## src/rtl/demux_pkg.sv

```systemverilog
// Shared constants and slot-state encoding for the demux router.
package demux_pkg;

  localparam int DEF_DATA_W = 4;
  localparam int DEF_NUM_CH = 4;
  localparam int DEF_ERR_W  = 8;

  typedef enum logic {
    SLOT_EMPTY = 1'b0,
    SLOT_FULL  = 1'b1
  } slot_state_e;

endpackage

```

## src/rtl/demux_slot.sv

```systemverilog
// One-entry holding slot for a single output channel (EMPTY/FULL FSM).
module demux_slot
  import demux_pkg::*;
#(
  parameter int DATA_W = DEF_DATA_W
) (
  input  logic              clk,
  input  logic              rst_n,
  input  logic              load,
  input  logic [DATA_W-1:0] load_data,
  input  logic              drain,
  output logic              valid,
  output logic [DATA_W-1:0] data
);

  slot_state_e       state_q, state_d;
  logic [DATA_W-1:0] data_q, data_d;

  // Next state: a load always wins (covers drain+load at full throughput);
  // drain only empties the slot when nothing new arrives, and is ignored while EMPTY.
  always_comb begin
    state_d = state_q;
    data_d  = data_q;
    unique case (state_q)
      SLOT_EMPTY: begin
        if (load) begin
          state_d = SLOT_FULL;
          data_d  = load_data;
        end
      end
      SLOT_FULL: begin
        if (load) begin
          data_d = load_data;
        end else if (drain) begin
          state_d = SLOT_EMPTY;
        end
      end
      default: state_d = SLOT_EMPTY;
    endcase
  end

  // State and data registers; reset drops any held word.
  always_ff @(posedge clk or negedge rst_n) begin
    if (!rst_n) begin
      state_q <= SLOT_EMPTY;
      data_q  <= '0;
    end else begin
      state_q <= state_d;
      data_q  <= data_d;
    end
  end

  assign valid = (state_q == SLOT_FULL);
  // Data is gated so an empty channel always presents zeros.
  assign data  = valid ? data_q : '0;

endmodule

```

## src/rtl/demux_router.sv

```systemverilog
// 1-to-NUM_CH valid/ready demultiplexer with a one-entry slot per channel
// and a saturating counter for words whose select names no channel.
module demux_router
  import demux_pkg::*;
#(
  parameter  int DATA_W = DEF_DATA_W,
  parameter  int NUM_CH = DEF_NUM_CH,
  parameter  int ERR_W  = DEF_ERR_W,
  localparam int SEL_W  = $clog2(NUM_CH)
) (
  input  logic                     clk,
  input  logic                     rst_n,
  input  logic                     enable,
  input  logic [DATA_W-1:0]        in_data,
  input  logic [SEL_W-1:0]         in_sel,
  input  logic                     in_valid,
  output logic                     in_ready,
  output logic [NUM_CH*DATA_W-1:0] out_data,
  output logic [NUM_CH-1:0]        out_valid,
  input  logic [NUM_CH-1:0]        out_ready,
  output logic                     sel_err,
  output logic [ERR_W-1:0]         err_count
);

  localparam logic [SEL_W:0] NUM_CH_L = (SEL_W+1)'(NUM_CH);

  logic [NUM_CH-1:0] load;
  logic              sel_bad;
  logic              sel_blocked;
  logic              accept_bad;
  logic              sel_err_q, sel_err_d;
  logic [ERR_W-1:0]  err_count_q, err_count_d;

  assign sel_bad = ({1'b0, in_sel} >= NUM_CH_L);

  // Select decode: the addressed channel blocks only when it is full and
  // its consumer is not taking the word this cycle. A bad select matches
  // no channel, so it is never blocked and gets swallowed.
  always_comb begin
    sel_blocked = 1'b0;
    for (int k = 0; k < NUM_CH; k++) begin
      if (in_sel == SEL_W'(k)) sel_blocked = out_valid[k] & ~out_ready[k];
    end
  end

  assign in_ready = enable & ~sel_blocked;

  // One-hot load strobe for the addressed slot.
  always_comb begin
    load = '0;
    for (int k = 0; k < NUM_CH; k++) begin
      load[k] = in_valid & in_ready & (in_sel == SEL_W'(k));
    end
  end

  assign accept_bad = in_valid & in_ready & sel_bad;

  // Error pulse follows the discarded word by one cycle; counter saturates.
  always_comb begin
    sel_err_d   = accept_bad;
    err_count_d = err_count_q;
    if (accept_bad && (err_count_q != '1)) err_count_d = err_count_q + 1'b1;
  end

  // Error pulse and counter registers.
  always_ff @(posedge clk or negedge rst_n) begin
    if (!rst_n) begin
      sel_err_q   <= 1'b0;
      err_count_q <= '0;
    end else begin
      sel_err_q   <= sel_err_d;
      err_count_q <= err_count_d;
    end
  end

  assign sel_err   = sel_err_q;
  assign err_count = err_count_q;

  for (genvar g = 0; g < NUM_CH; g++) begin : g_slot
    demux_slot #(.DATA_W(DATA_W)) u_slot (
      .clk      (clk),
      .rst_n    (rst_n),
      .load     (load[g]),
      .load_data(in_data),
      .drain    (out_ready[g]),
      .valid    (out_valid[g]),
      .data     (out_data[g*DATA_W +: DATA_W])
    );
  end

endmodule

```

## config.mk

```make
export PLATFORM = ihp-sg13g2
export DESIGN_NAME = demux_router
export DESIGN_NICKNAME = d
export VERILOG_FILES = /design/src/rtl/demux_pkg.sv /design/src/rtl/demux_slot.sv /design/src/rtl/demux_router.sv
export SDC_FILE = /design/constraint.sdc
export NUM_CORES = 1
export LEC_CHECK = 0
export BUFFER_PORTS_ARGS = -buffer_cell sg13g2_buf_2
export CAP_MARGIN = 20
export CORE_AREA = 20 20 84 87
export CTS_BUF_LIST = sg13g2_buf_2 sg13g2_buf_4 sg13g2_buf_8
export DETAILED_ROUTE_END_ITERATION = 8
export DIE_AREA = 0 0 104 107
export GPL_TIMING_DRIVEN = 0
export MAX_ROUTING_LAYER = Metal4
export PLACE_DENSITY_LB_ADDON = 0.25
export SETUP_SLACK_MARGIN = 0.1
export SLEW_MARGIN = 20
export SYNTH_ARGS = -nofsm -noshare
export SYNTH_HDL_FRONTEND = slang
export SYNTH_SLANG_ARGS = --single-unit
```

## constraint.sdc

```tcl
create_clock -name clk -period 1 [get_ports clk]
set_input_delay 0.05 -clock clk [delete_from_list [all_inputs] [get_ports clk]]
set_output_delay 0.05 -clock clk [all_outputs]
set_load 0.005 [all_outputs]
```

## ihp-sg13g2_excerpts/config.mk

```make
# Excerpt of ihp-sg13g2/config.mk
# A value set with ?= is a default, which the design's own settings replace.
export DONT_USE_CELLS += \
sg13g2_lgcp_1 \
sg13g2_sighold \
sg13g2_slgcp_1 \
sg13g2_dfrbp_2
export MIN_ROUTING_LAYER    ?= Metal2
export MAX_ROUTING_LAYER    ?= Metal5
```

## ihp-sg13g2_excerpts/tech.lef

```lef
# Excerpt of ihp-sg13g2/lef/sg13g2_tech.lef
LAYER Metal2
  TYPE ROUTING ;
  DIRECTION VERTICAL ;
  PITCH 0.48 ;
  WIDTH 0.20 ;
END Metal2
LAYER Metal3
  TYPE ROUTING ;
  DIRECTION HORIZONTAL ;
  PITCH 0.42 ;
  WIDTH 0.20 ;
END Metal3
LAYER Metal4
  TYPE ROUTING ;
  DIRECTION VERTICAL ;
  PITCH 0.48 ;
  WIDTH 0.20 ;
END Metal4
LAYER Metal5
  TYPE ROUTING ;
  DIRECTION HORIZONTAL ;
  PITCH 0.42 ;
  WIDTH 0.20 ;
END Metal5
# Excerpt of ihp-sg13g2/lef/sg13g2_stdcell.lef
SITE CoreSite
  CLASS CORE ;
  SIZE 0.48 BY 3.78 ;
END CoreSite
```

## ihp-sg13g2_excerpts/setRC.tcl

```tcl
# Excerpt of ihp-sg13g2/setRC.tcl
# Resistance in kohm and capacitance in pF, per um of wire. Final timing uses extracted values instead.
set_layer_rc -layer Metal2 -resistance 2.53519E-03 -capacitance 1.69121E-04
set_layer_rc -layer Metal3 -resistance 1.54329E-03 -capacitance 1.82832E-04
set_layer_rc -layer Metal4 -resistance 6.31424E-04 -capacitance 1.66454E-04
set_layer_rc -layer Metal5 -resistance 6.84051E-04 -capacitance 8.57431E-05
set_wire_rc -signal -resistance 2.07259E-03 -capacitance 1.73072E-04
set_wire_rc -clock -resistance 2.48603E-03 -capacitance 1.44812E-04
```

## ihp-sg13g2_excerpts/cells.lib

```liberty
/* Excerpt of the cell library that the flow read, with its values unchanged. Cells: for some kinds
   of gate, the type with the most total area after synthesis (run 1). Some cells of the worst setup
   path after synthesis (run 1) are included. Delay tables are given for some arcs of that path, cut
   to the rows and columns near its slews and loads. Of an arc's conditions, only those that set its
   delay on the path are kept. The other tables are samples, cut to their first index points. Other
   cells, attributes and tables are omitted. */
/* ihp-sg13g2/lib/sg13g2_stdcell_typ_1p20V_25C.lib */
library (sg13g2_stdcell_typ_1p20V_25C) {
  delay_model : table_lookup;
  capacitive_load_unit (1,pf);
  leakage_power_unit : "1pW";
  time_unit : "1ns";
  voltage_unit : "1V";
  nom_temperature : 25;
  nom_voltage : 1.2;
  operating_conditions (sg13g2_stdcell_typ_1p20V_25C) {
    process : 1;
    temperature : 25;
    voltage : 1.2;
  }
  power_lut_template (POWER_7x7ds1) {
    variable_1 : input_transition_time;
    variable_2 : total_output_net_capacitance;
  }
  lu_table_template (TIMING_DELAY_7x7ds1) {
    variable_1 : input_net_transition;
    variable_2 : total_output_net_capacitance;
  }
  power_lut_template (passive_POWER_7x1ds1) {
    variable_1 : input_transition_time;
  }
  cell (sg13g2_and2_1) {
    area : 9.072;
    cell_leakage_power : 137.61;
    pin (X) {
      direction : "output";
      function : "(A*B)";
    }
    pin (A) {
      direction : "input";
      capacitance : 0.00254256;
    }
    pin (B) {
      direction : "input";
      capacitance : 0.00253612;
    }
  }
  cell (sg13g2_dfrbpq_1) {
    area : 48.9888;
    cell_leakage_power : 510.516;
    pin (Q) {
      direction : "output";
      function : "IQ";
      timing () {
        related_pin : "CLK";
        timing_sense : non_unate;
        timing_type : rising_edge;
        cell_fall (TIMING_DELAY_7x7ds1) {
          index_1 ("0.0186, 0.0966");
          index_2 ("0.001, 0.0234, 0.039");
          values ( \
            "0.154285, 0.209118, 0.243731", \
            "0.191894, 0.246853, 0.281603" \
          );
        }
      }
    }
    pin (CLK) {
      direction : "input";
      capacitance : 0.00276968;
      internal_power () {
        rise_power (passive_POWER_7x1ds1) {
          index_1 ("0.0186, 0.0966, 0.174");
          values ( \
            "0.0110468, 0.0106605, 0.0106869" \
          );
        }
      }
    }
    pin (D) {
      direction : "input";
      capacitance : 0.00141962;
    }
    pin (RESET_B) {
      direction : "input";
      capacitance : 0.00508666;
    }
    ff (IQ,IQN) {
      clear : "RESET_B'";
      clocked_on : "CLK";
      next_state : "D";
    }
  }
  cell (sg13g2_mux2_1) {
    area : 18.144;
    cell_leakage_power : 246.339;
    pin (X) {
      direction : "output";
      function : "(!S*A0)+(S*A1)";
      timing () {
        related_pin : "S";
        timing_sense : negative_unate;
        timing_type : combinational;
        when : "(A0 * !A1)";
        cell_fall (TIMING_DELAY_7x7ds1) {
          index_1 ("0.174, 0.3294");
          index_2 ("0.001, 0.0234");
          values ( \
            "0.193266, 0.259153", \
            "0.223782, 0.289763" \
          );
        }
      }
      internal_power () {
        related_pin : "S";
        rise_power (POWER_7x7ds1) {
          index_1 ("0.0186, 0.0966, 0.174");
          index_2 ("0.001, 0.0234");
          values ( \
            "0.00907677, 0.00945737", \
            "0.00898543, 0.00934673", \
            "0.00895423, 0.00924473" \
          );
        }
      }
    }
    pin (A0) {
      direction : "input";
      capacitance : 0.00278055;
    }
    pin (A1) {
      direction : "input";
      capacitance : 0.00288461;
    }
    pin (S) {
      direction : "input";
      capacitance : 0.00505031;
    }
  }
  cell (sg13g2_nor2b_2) {
    area : 12.7008;
    pin (Y) {
      direction : "output";
      function : "!(A+!B_N)";
      timing () {
        related_pin : "B_N";
        timing_sense : positive_unate;
        timing_type : combinational;
        cell_fall (TIMING_DELAY_7x7ds1) {
          index_1 ("0.0186, 0.0966");
          index_2 ("0.001, 0.0468");
          values ( \
            "0.0700496, 0.129777", \
            "0.10684, 0.167617" \
          );
        }
      }
    }
    pin (A) {
      direction : "input";
      capacitance : 0.00567165;
    }
    pin (B_N) {
      direction : "input";
      capacitance : 0.00268047;
    }
  }
  cell (sg13g2_nor4_2) {
    area : 21.7728;
    pin (Y) {
      direction : "output";
      function : "!(A+B+C+D)";
      timing () {
        related_pin : "C";
        timing_sense : negative_unate;
        timing_type : combinational;
        cell_rise (TIMING_DELAY_7x7ds1) {
          index_1 ("0.0186, 0.0966");
          index_2 ("0.001, 0.0468");
          values ( \
            "0.0914896, 0.366506", \
            "0.115165, 0.392629" \
          );
        }
      }
    }
    pin (A) {
      direction : "input";
      capacitance : 0.00575888;
    }
    pin (B) {
      direction : "input";
      capacitance : 0.00571716;
    }
    pin (C) {
      direction : "input";
      capacitance : 0.00567206;
    }
    pin (D) {
      direction : "input";
      capacitance : 0.00553397;
    }
  }
}
```

; Cells and area after synthesis (run 1), for the excerpt's cell types
[synth_cell_usage]
columns = cell_type, n, area_um2
row1 = dfrbpq_1, 20, 979.8
row2 = mux2_1, 17, 308.4
row3 = and2_1, 16, 145.2
row4 = nor4_2, 1, 21.8
row5 = nor2b_2, 1, 12.7
row6 = other types (15), 34, 312.1
row7 = all cells, 89, 1779.9

; Cell delays on the worst setup path before layout (run 1)
; Ideal clock, no wire load.
[synth_path_start]
path_type = register to register
launch_clk_at_ns = 0.0000
[synth_path_arcs]
columns = cell_type, arc, edges, in_slew_ns, fanout, output_load_pF, arc_delay_ns, t_out_ns
row1 = dfrbpq_1, CLK -> Q, rise -> fall, 0.0000, 6, 0.0150, 0.1795, 0.1795
row2 = nor2b_2, B_N -> Y, fall -> fall, 0.0546, 3, 0.0111, 0.1002, 0.2798
row3 = nor4_2, C -> Y, fall -> rise, 0.0356, 4, 0.0204, 0.2133, 0.4930
row4 = mux2_1, S -> X, rise -> fall, 0.2326, 1, 0.0014, 0.2060, 0.6991
[synth_path_end]
t_arrival_ns = 0.6991
required_time_ns = 0.8784
path_slack_ns = 0.1793

==> flow_summary.yaml, run 1 <==
power:
  powerDensity_mw_per_mm2: 798.2
  clockPowerShare_pct: 14.3
  p_int_mw: 1.507
  ir_drop_uv: 1727
  p_comb_share_pct: 12.3
  seq_power_share_pct: 73.4
  p_leak_nw: 128.2
  swShare_pct: 16.02
  switchingPower_uw: 287.5
sta:
  fin_crit_ns: 0.8841
  relSlewSlack_pct: 90.78
  hold_viol_final: 0
  hold_slack_ns: 0.07432
  tns_ns: 0
  rsz0062_at_grt: "yes"
  period_share_pct: 88.41
  fin_skew_ns: 0.0002080
  setup_ws_ns: 0.1159
  drv_fanout: 0
  fmax_mhz: 1131
  slew_violations: 0
  setup_viol: 0
  worstMarginPinSlew_ns: 0.2311
routing:
  dr.pass1.iters: 3
  routedWlPerCell_um: 24.52
  wl_metal3_um: 1630
  via_per_inst: 4.972
  route.metal4.wl_um: 0
  num_vias: 706
  ant_nets: 0
  drt-total-wl_um: 3482
  metal2_length_um: 1851
  post-route-drc-count: 0
  drtIter0Drc: 32
global_routing:
  grt_pass1_vias: 841
  gr-total-overflow: 0
  antenna_found_initial: 0
  grt_use_total_pct: 6.333
  grt_max_degree: 9
  grt_pass1_wl_um: 5320
clocking:
  cts_buffers: 5
  cts_tree: "done"
  h-tree-depth: 2
  insertion_delay_ns: 0.18
  clock-root-buffer: "buf_2"
  clock_path_buffers: 2
  clock-sinks: 20
  clk_pin_slew_ns: 0.06
place:
  dp_hpwl_um: 2845
  io_buffer_count: 34
  globalplace.congestion: 0.6624
  place_worst_setup_slack_ns: 0.07656
worst_hold_path:
  hp-start: "out_ready[3]"
  hold_depth: 3
  min_to: "g_slot[3].u_slot.valid$_DFF_PN0_"
  hold_path_class: "primary input to flip-flop"
logic_synthesis:
  postSynthAreaPerCell_um2: 20.00
  yosysSeqAreaShare_pct: 55.05
  synthCells: 89
  synth-seq-cells: 20
  syn_area_mm2: 0.001780
  ys_types: 20
  yosysWarnings: 1
  synthFlopType: "dfrbpq_1"
worst_setup_path:
  worstReg2RegEnd: "g_slot[0].u_slot.data_q[3]$_DFFE_PN0P_"
  startpoint_type: "flip-flop"
  critPathMaxFanout: 3
  r2r_cells: 4
  crit_type: "flip-flop to output pin"
  rr_startpoint: "g_slot[0].u_slot.valid$_DFF_PN0_"
  endpoint_kind: "output pin"
  arrival_ns: 0.83
  ff2ff_setup_slack_ns: 0.16
  cp_data_required_time_ns: 0.95
floorplan:
  io_pins: 44
  design.core.area_mm2: 0.004102
  die_area_mm2: 0.01113
  taps: 0
  die_w_um: 104
  row_count: 17
  die_h_um: 107
  start_util_pct: 43.39
cells_and_area:
  antennaDiodeCount: 0
  mostFrequentLayoutCells: "buf_2 (40), buf_1 (18), dfrbpq_1 (18)"
  nets: 158
  layout_commonest_cell: "buf_2"
  syn_to_final_growth_pct: 26.30
  utilization_pct: 54.80
  drive_gt1_share_pct: 36.62
run:
  drv_cap: 0
outcome:
  outcome: "finished, final reports clean"
[repair_timing]
| action | CTS | global route |
|---|---|---|
| pin swaps | 1 | 1 |
| hold endpoints to repair | 0 | 0 |
| resized for setup | 4 | 0 |
| setup buffers | 3 | 0 |
| setup endpoints to repair | 5 | 1 |
| hold buffers | 0 | 0 |
[flip-flops by register name, indices dropped and copies added (netlist names)]
name and cells:
g_slot.u_slot.data_q 16, g_slot.u_slot.valid 4
[metal layers]
layer   global-route usage [%]  up-vias  part of all wire, %
Metal5                       -        -                    0
Metal4                       0        0                    0
Metal3                   7.446        0                   47
Metal1                       -      401                    -
Metal2                   11.10      305                   53
[final cells by class]
class	count	area, µm²
fill	236	1854
sequential	20	983.4
multi-input combinational	55	705.8
timing repair buffer	40	353.8
buffer	13	94.35
tie	9	65.32
clock buffer	5	45.36
[kinds of logic after synthesis]
logic type / share of synthesized area [%]
AND/OR/NAND/NOR: 20.08
flip-flops: 55.05
multiplexers: 17.33
buffers and inverters: 5.301
AO/OA/AOI/OAI: 1.835
other: 0.4077
[power groups by stage]
stage	combinational, mW	sequential, mW	clock (mW)
2_1_floorplan	0.131	1.32	0
3_5_place_dp	0.216	1.34	0
4_1_cts	0.223	1.32	0.266
6_report	0.220	1.32	0.257
5_1_grt	0.243	1.33	0.297
3_3_place_gp	0.208	1.33	0
[synthesized netlist by cell type (2+ instances only)]
library cell,number,area [µm²]
and2_1,16,145.2
buf_1,13,94.35
dfrbpq_1,20,979.8
mux2_1,17,308.4
nand2b_1,3,27.22
nor2_1,2,14.52
nor2b_1,3,27.22
nor3_2,2,32.66
o21ai_1,2,18.14
[worst max-delay path by stage]
stage | depth (start not counted) | start | endpoint | slack (ns)
floorplan | 3 | g_slot[0].u_slot.valid$_DFF_PN0_ | g_slot[0].u_slot.data_q[2]$_DFFE_PN0P_ | 0.18
global placement | 3 | g_slot[0].u_slot.valid$_DFF_PN0_ | g_slot[0].u_slot.data_q[3]$_DFFE_PN0P_ | 0.09
detailed placement | 3 | g_slot[0].u_slot.valid$_DFF_PN0_ | g_slot[0].u_slot.data_q[1]$_DFFE_PN0P_ | 0.08
CTS | 4 | g_slot[3].u_slot.valid$_DFF_PN0_ | in_ready | 0.09
global route | 4 | g_slot[2].u_slot.valid$_DFF_PN0_ | in_ready | 0.06
finish | 4 | g_slot[2].u_slot.valid$_DFF_PN0_ | in_ready | 0.12
[per-stage QoR]
| stage | instance area, µm² | cells | total power, mW |
|---|---|---|---|
| finish | 2248 | 142 | 1.794 |
| global route | 2248 | 142 | 1.866 |
| CTS | 2248 | 142 | 1.808 |
| detailed placement | 2168 | 134 | 1.552 |
| global placement | 2146 | 131 | 1.539 |
| floorplan | 1838 | 97 | 1.448 |
[critical path, cell delays in order, from the launching register on]
cell and delay [ns]:
dfrbpq_2 0.19, nor2b_2 0.09, mux2_1 0.12, a221oi_1 0.14, buf_2 0.11
Note: power is estimated with default switching activity, not from simulation.
==> inputs of run 2 (changes only) <==
GPL_TIMING_DRIVEN = default   (was 0)
==> run 2 against run 1 <==
Compared with the run above:
- routed wire length decreased by 0.95%
- sequential power is essentially flat
- die area is the same
- sequential cell count unchanged
- highest routed layer is now Metal4
- first-iteration DRC count up 22%
- via count is 3.1% lower
- final area fell by 3.1%
- count of clock-buffer cells in the layout stayed put
==> flow_summary.yaml, run 2 (same netlist as run 1, synthesis figures left out) <==
global_routing:
  antenna_found_initial: 0
  grt_pass1_wl_um: 5292
  grt_pass1_vias: 778
  grt_max_degree: 9
  gr-total-overflow: 0
  grt_use_total_pct: 6.589
routing:
  via_per_inst: 5.182
  ant_nets: 0
  dr.pass1.iters: 3
  drtIter0Drc: 39
  post-route-drc-count: 0
  routedWlPerCell_um: 26.13
  num_vias: 684
  drt-total-wl_um: 3449
floorplan:
  taps: 0
  start_util_pct: 43.39
  die_w_um: 104
  design.core.area_mm2: 0.004102
  die_area_mm2: 0.01113
  io_pins: 44
  row_count: 17
  die_h_um: 107
cells_and_area:
  seqCellArea_um2: 985.2
  largest_register_ffs: 16
  layout_commonest_cell: "buf_2"
  drive_gt1_share_pct: 40.91
  syn_to_final_growth_pct: 22.43
  antennaDiodeCount: 0
  mostFrequentLayoutCells: "buf_2 (41), mux2_1 (17), dfrbpq_1 (17)"
  n_fill_cell: 235
  multi_input_area_um2: 705.8
  nets: 148
  largest-register: "g_slot.u_slot.data_q"
  utilization_pct: 53.12
sta:
  slew_violations: 0
  hold_viol_final: 0
  fmax_mhz: 1121
  fin_crit_ns: 0.8919
  relSlewSlack_pct: 90.87
  period_share_pct: 89.19
  fin_skew_ns: 0.0001640
  worstMarginPinSlew_ns: 0.2290
  drv_fanout: 0
  rsz0062_at_grt: "yes"
  tns_ns: 0
  setup_viol: 0
clocking:
  cts_buffers: 5
  insertion_delay_ns: 0.19
  h-tree-depth: 2
  cts_tree: "done"
  clk_pin_slew_ns: 0.05
  clock-sinks: 20
  cts_hold_buf: 0
  clock_path_buffers: 2
  clock-root-buffer: "buf_2"
place:
  dp_hpwl_um: 2797
  io_buffer_count: 34
  globalplace.congestion: 0.6578
worst_setup_path:
  critPathMaxFanout: 2
  arrival_ns: 0.84
  cp_cell_sequence: "nor2b_2, mux2_1, a221oi_1, buf_2"
  critical_path_buf_inv_count: 1
  cp_data_required_time_ns: 0.95
  max_stage_delay_ns: 0.19
  cp_slowest_cell: "dfrbpq_2"
  endpoint_kind: "output pin"
  crit_type: "flip-flop to output pin"
  cpLargestDelayFamily: "flip-flops"
  startpoint_type: "flip-flop"
power:
  seq_power_share_pct: 73.5
  clockPowerShare_pct: 14.6
  switchingPower_uw: 288.9
  swShare_pct: 16.14
  p_int_mw: 1.501
  ir_drop_uv: 2234
  p_leak_nw: 132.0
  power_mw: 1.790
  powerDensity_mw_per_mm2: 821.6
  p_comb_share_pct: 11.9
outcome:
  outcome: "finished, final reports clean"
worst_hold_path:
  hold_path_class: "primary input to async pin"
run:
  drv_cap: 0
run 2: changes by cell type in the layout (fill, tap and decap cells not counted), sizes merged:
cell / previous run / this run
buf: 58 / 48
run 2: cell type report:
type,instances,area share [%]
flip-flops and latches,20,45.21
multi-input cells,55,32.39
repair buffers,43,17.32
tie cells,9,2.998
clock buffers,5,2.082
run 2: routing by layer:
metal   vias to the layer above  GRT usage (%)  routed length (µm)
Metal5                        -              -                   0
Metal4                        0              0                  14
Metal3                        4          7.609                1629
Metal2                      300          11.74                1804
Metal1                      380              -                   -
run 2: worst paths after layout:
path                                                         from                                     end  slack, ns  cells past startpoint
setup / recovery                 g_slot[2].u_slot.valid$_DFF_PN0_                                in_ready       0.11                      4
hold / removal                                              rst_n        g_slot[3].u_slot.valid$_DFF_PN0_       0.07                      1
setup reg to reg                 g_slot[0].u_slot.valid$_DFF_PN0_  g_slot[0].u_slot.data_q[2]$_DFFE_PN0P_       0.14                      4
hold reg to reg            g_slot[2].u_slot.data_q[0]$_DFFE_PN0P_  g_slot[2].u_slot.data_q[0]$_DFFE_PN0P_       0.32                      1
max in group asynchronous                                   rst_n  g_slot[2].u_slot.data_q[3]$_DFFE_PN0P_       0.63                      2
min in group clk                                       in_data[2]  g_slot[3].u_slot.data_q[2]$_DFFE_PN0P_       0.08                      2
run 2: per-stage QoR:
stage                     hold WS (ns)  area [µm²]  cells  setup WS [ns]
after global routing           0.05865        2179    132        0.01781
after global placement          0.2669        2074    121         0.1421
final                          0.07371        2179    132         0.1081
after detailed placement        0.2672        2074    121        0.09707
after CTS                      0.06233        2161    130        0.09358
after floorplan                 0.1470        1838     97         0.1793
run 2: repair_timing:
| action | CTS | global route |
|---|---|---|
| endpoints found under the setup margin | 5 | 5 |
| setup buffers | 4 | 2 |
| resized for setup | 5 | 1 |
| pin swaps | 2 | 1 |
run 2: power groups by stage:
stage          logic [mW]  registers, mW  clock network (mW)
2_1_floorplan       0.131           1.32                   0
3_3_place_gp        0.203           1.33                   0
3_5_place_dp        0.207           1.33                   0
4_1_cts             0.215           1.32               0.268
5_1_grt             0.235           1.33               0.293
6_report            0.213           1.32               0.262
==> inputs of run 3 (changes only) <==
HOLD_SLACK_MARGIN = 0.1   (was default)
==> run 3 against run 2 <==
Compared with the run above:
- sequential cell count did not move
- count of clock-buffer cells in the layout unchanged
- routed wire length increased by 3.0%
- critical path depth did not move
- power rose by 0.95%
- final area up 5.2%
- core utilization increased by 2.8 points
- critical path type unchanged
- critical endpoint unchanged
- largest power group unchanged
- highest routed layer unchanged
==> flow_summary.yaml, run 3 (same netlist as run 1, synthesis figures left out) <==
worst_setup_path:
  startpoint_type: "flip-flop"
  arrival_ns: 0.85
  rr_startpoint: "g_slot[0].u_slot.valid$_DFF_PN0_"
  cp_data_required_time_ns: 0.95
  crit_type: "flip-flop to output pin"
  endpoint_kind: "output pin"
  worstReg2RegEnd: "g_slot[0].u_slot.data_q[2]$_DFFE_PN0P_"
  r2r_cells: 4
  crit_path_start: "g_slot[2].u_slot.valid$_DFF_PN0_"
  ff2ff_setup_slack_ns: 0.14
  critPathMaxFanout: 2
  endpoint: "in_ready"
cells_and_area:
  n_fill_cell: 225
  mostFrequentLayoutCells: "buf_2 (41), mux2_1 (17), dfrbpq_1 (17)"
  nets: 155
  seqCellArea_um2: 985.2
  largest-register: "g_slot.u_slot.data_q"
  antennaDiodeCount: 0
  stdcell_count: 139
  syn_to_final_growth_pct: 28.85
  largest_register_ffs: 16
  multi_input_area_um2: 705.8
  drive_gt1_share_pct: 38.85
  layout_commonest_cell: "buf_2"
sta:
  hold_viol_final: 0
  worstMarginPinSlew_ns: 0.2289
  fin_skew_ns: 0.0001640
  fmax_mhz: 1117
  rsz0062_at_grt: "yes"
  drv_fanout: 0
  period_share_pct: 89.54
  fin_crit_ns: 0.8954
  tns_ns: 0
  slew_violations: 0
  relSlewSlack_pct: 90.87
  setup_viol: 0
floorplan:
  die_w_um: 104
  io_pins: 44
  die_area_mm2: 0.01113
  die_h_um: 107
  taps: 0
  row_count: 17
  design.core.area_mm2: 0.004102
  start_util_pct: 43.39
outcome:
  outcome: "finished, final reports clean"
global_routing:
  grt_max_degree: 9
  grt_pass1_wl_um: 5436
  grt_pass1_vias: 803
  gr-total-overflow: 0
  grt_use_total_pct: 6.724
  antenna_found_initial: 0
place:
  placed_cells: 121
  dp_hpwl_um: 2797
  globalplace.congestion: 0.6578
  io_buffer_count: 34
power:
  p_leak_nw: 127.6
  ir_drop_uv: 1992
  powerDensity_mw_per_mm2: 788.1
routing:
  num_vias: 711
  metal2_length_um: 1875
  route.metal4.wl_um: 12
  routedWlPerCell_um: 25.56
  drt-total-wl_um: 3553
  drtIter0Drc: 37
  dr.pass1.iters: 3
  wl_metal3_um: 1665
  ant_nets: 0
  post-route-drc-count: 0
  via_per_inst: 5.115
clocking:
  cts_buffers: 5
  clock-root-buffer: "buf_2"
  clock-sinks: 20
  insertion_delay_ns: 0.20
  clock_path_buffers: 2
  cts_tree: "done"
  clk_pin_slew_ns: 0.06
  h-tree-depth: 2
worst_hold_path:
  hold_path_class: "primary input to flip-flop"
run:
  drv_cap: 0
run 3: what timing repair did:
action / 4_1_cts / 5_1_grt
gates resized for setup: 5 / 1
hold buffers: 7 / 0
endpoints found under the setup margin: 5 / 5
setup buffers: 4 / 2
endpoints found under the hold margin: 22 / 0
pin swaps: 2 / 1
run 3: power breakdown:
part / internal (mW) / switching, mW
Combinational: 0.147 / 0.0825
Clock: 0.0994 / 0.162
Sequential: 1.27 / 0.0474
run 3: stage by stage:
stage / setup WS, ns / hold WS, ns / util [%] / power (mW) / instance area (µm²)
6_report: 0.1046 / 0.1062 / 55.90 / 1.807 / 2293
3_5_place_dp: 0.09707 / 0.2672 / 50.55 / 1.541 / 2074
2_1_floorplan: 0.1793 / 0.1470 / - / 1.448 / 1838
3_3_place_gp: 0.1421 / 0.2669 / 50.55 / 1.534 / 2074
4_1_cts: 0.09358 / 0.06166 / 55.46 / 1.815 / 2275
5_1_grt: 0.01781 / 0.1043 / 55.90 / 1.875 / 2293
run 3: worst min-delay path by stage:
stage                             from                                endpoint  slack [ns]  cells past startpoint
after floorplan                  rst_n  g_slot[0].u_slot.data_q[0]$_DFFE_PN0P_        0.15                      0
after global placement           rst_n  g_slot[3].u_slot.data_q[1]$_DFFE_PN0P_        0.27                      1
after detailed placement         rst_n        g_slot[3].u_slot.valid$_DFF_PN0_        0.27                      1
after CTS                 out_ready[1]        g_slot[1].u_slot.valid$_DFF_PN0_        0.06                      3
after global routing      out_ready[0]        g_slot[0].u_slot.valid$_DFF_PN0_        0.10                      3
final                        in_sel[0]        g_slot[1].u_slot.valid$_DFF_PN0_        0.11                      3
run 3: area by class of cell:
class,count,share of cell area [%]
flip-flops and latches,20,42.96
multi-input cells,55,30.78
repair buffers,50,21.44
tie cells,9,2.848
clock buffers,5,1.978
run 3: worst max-delay path, cell delays in order (launching register included):
cell,delay (ns)
dfrbpq_2,0.19
nor2b_2,0.09
mux2_1,0.12
a221oi_1,0.15
buf_2,0.11
run 3: routing by layer:
layer   up-vias  global-route usage (%)  share of wire [%]
Metal5        -                       -                  0
Metal4        0                       0               0.34
Metal3        2                   7.740                 47
Metal2      315                   12.02                 53
Metal1      394                       -                  -
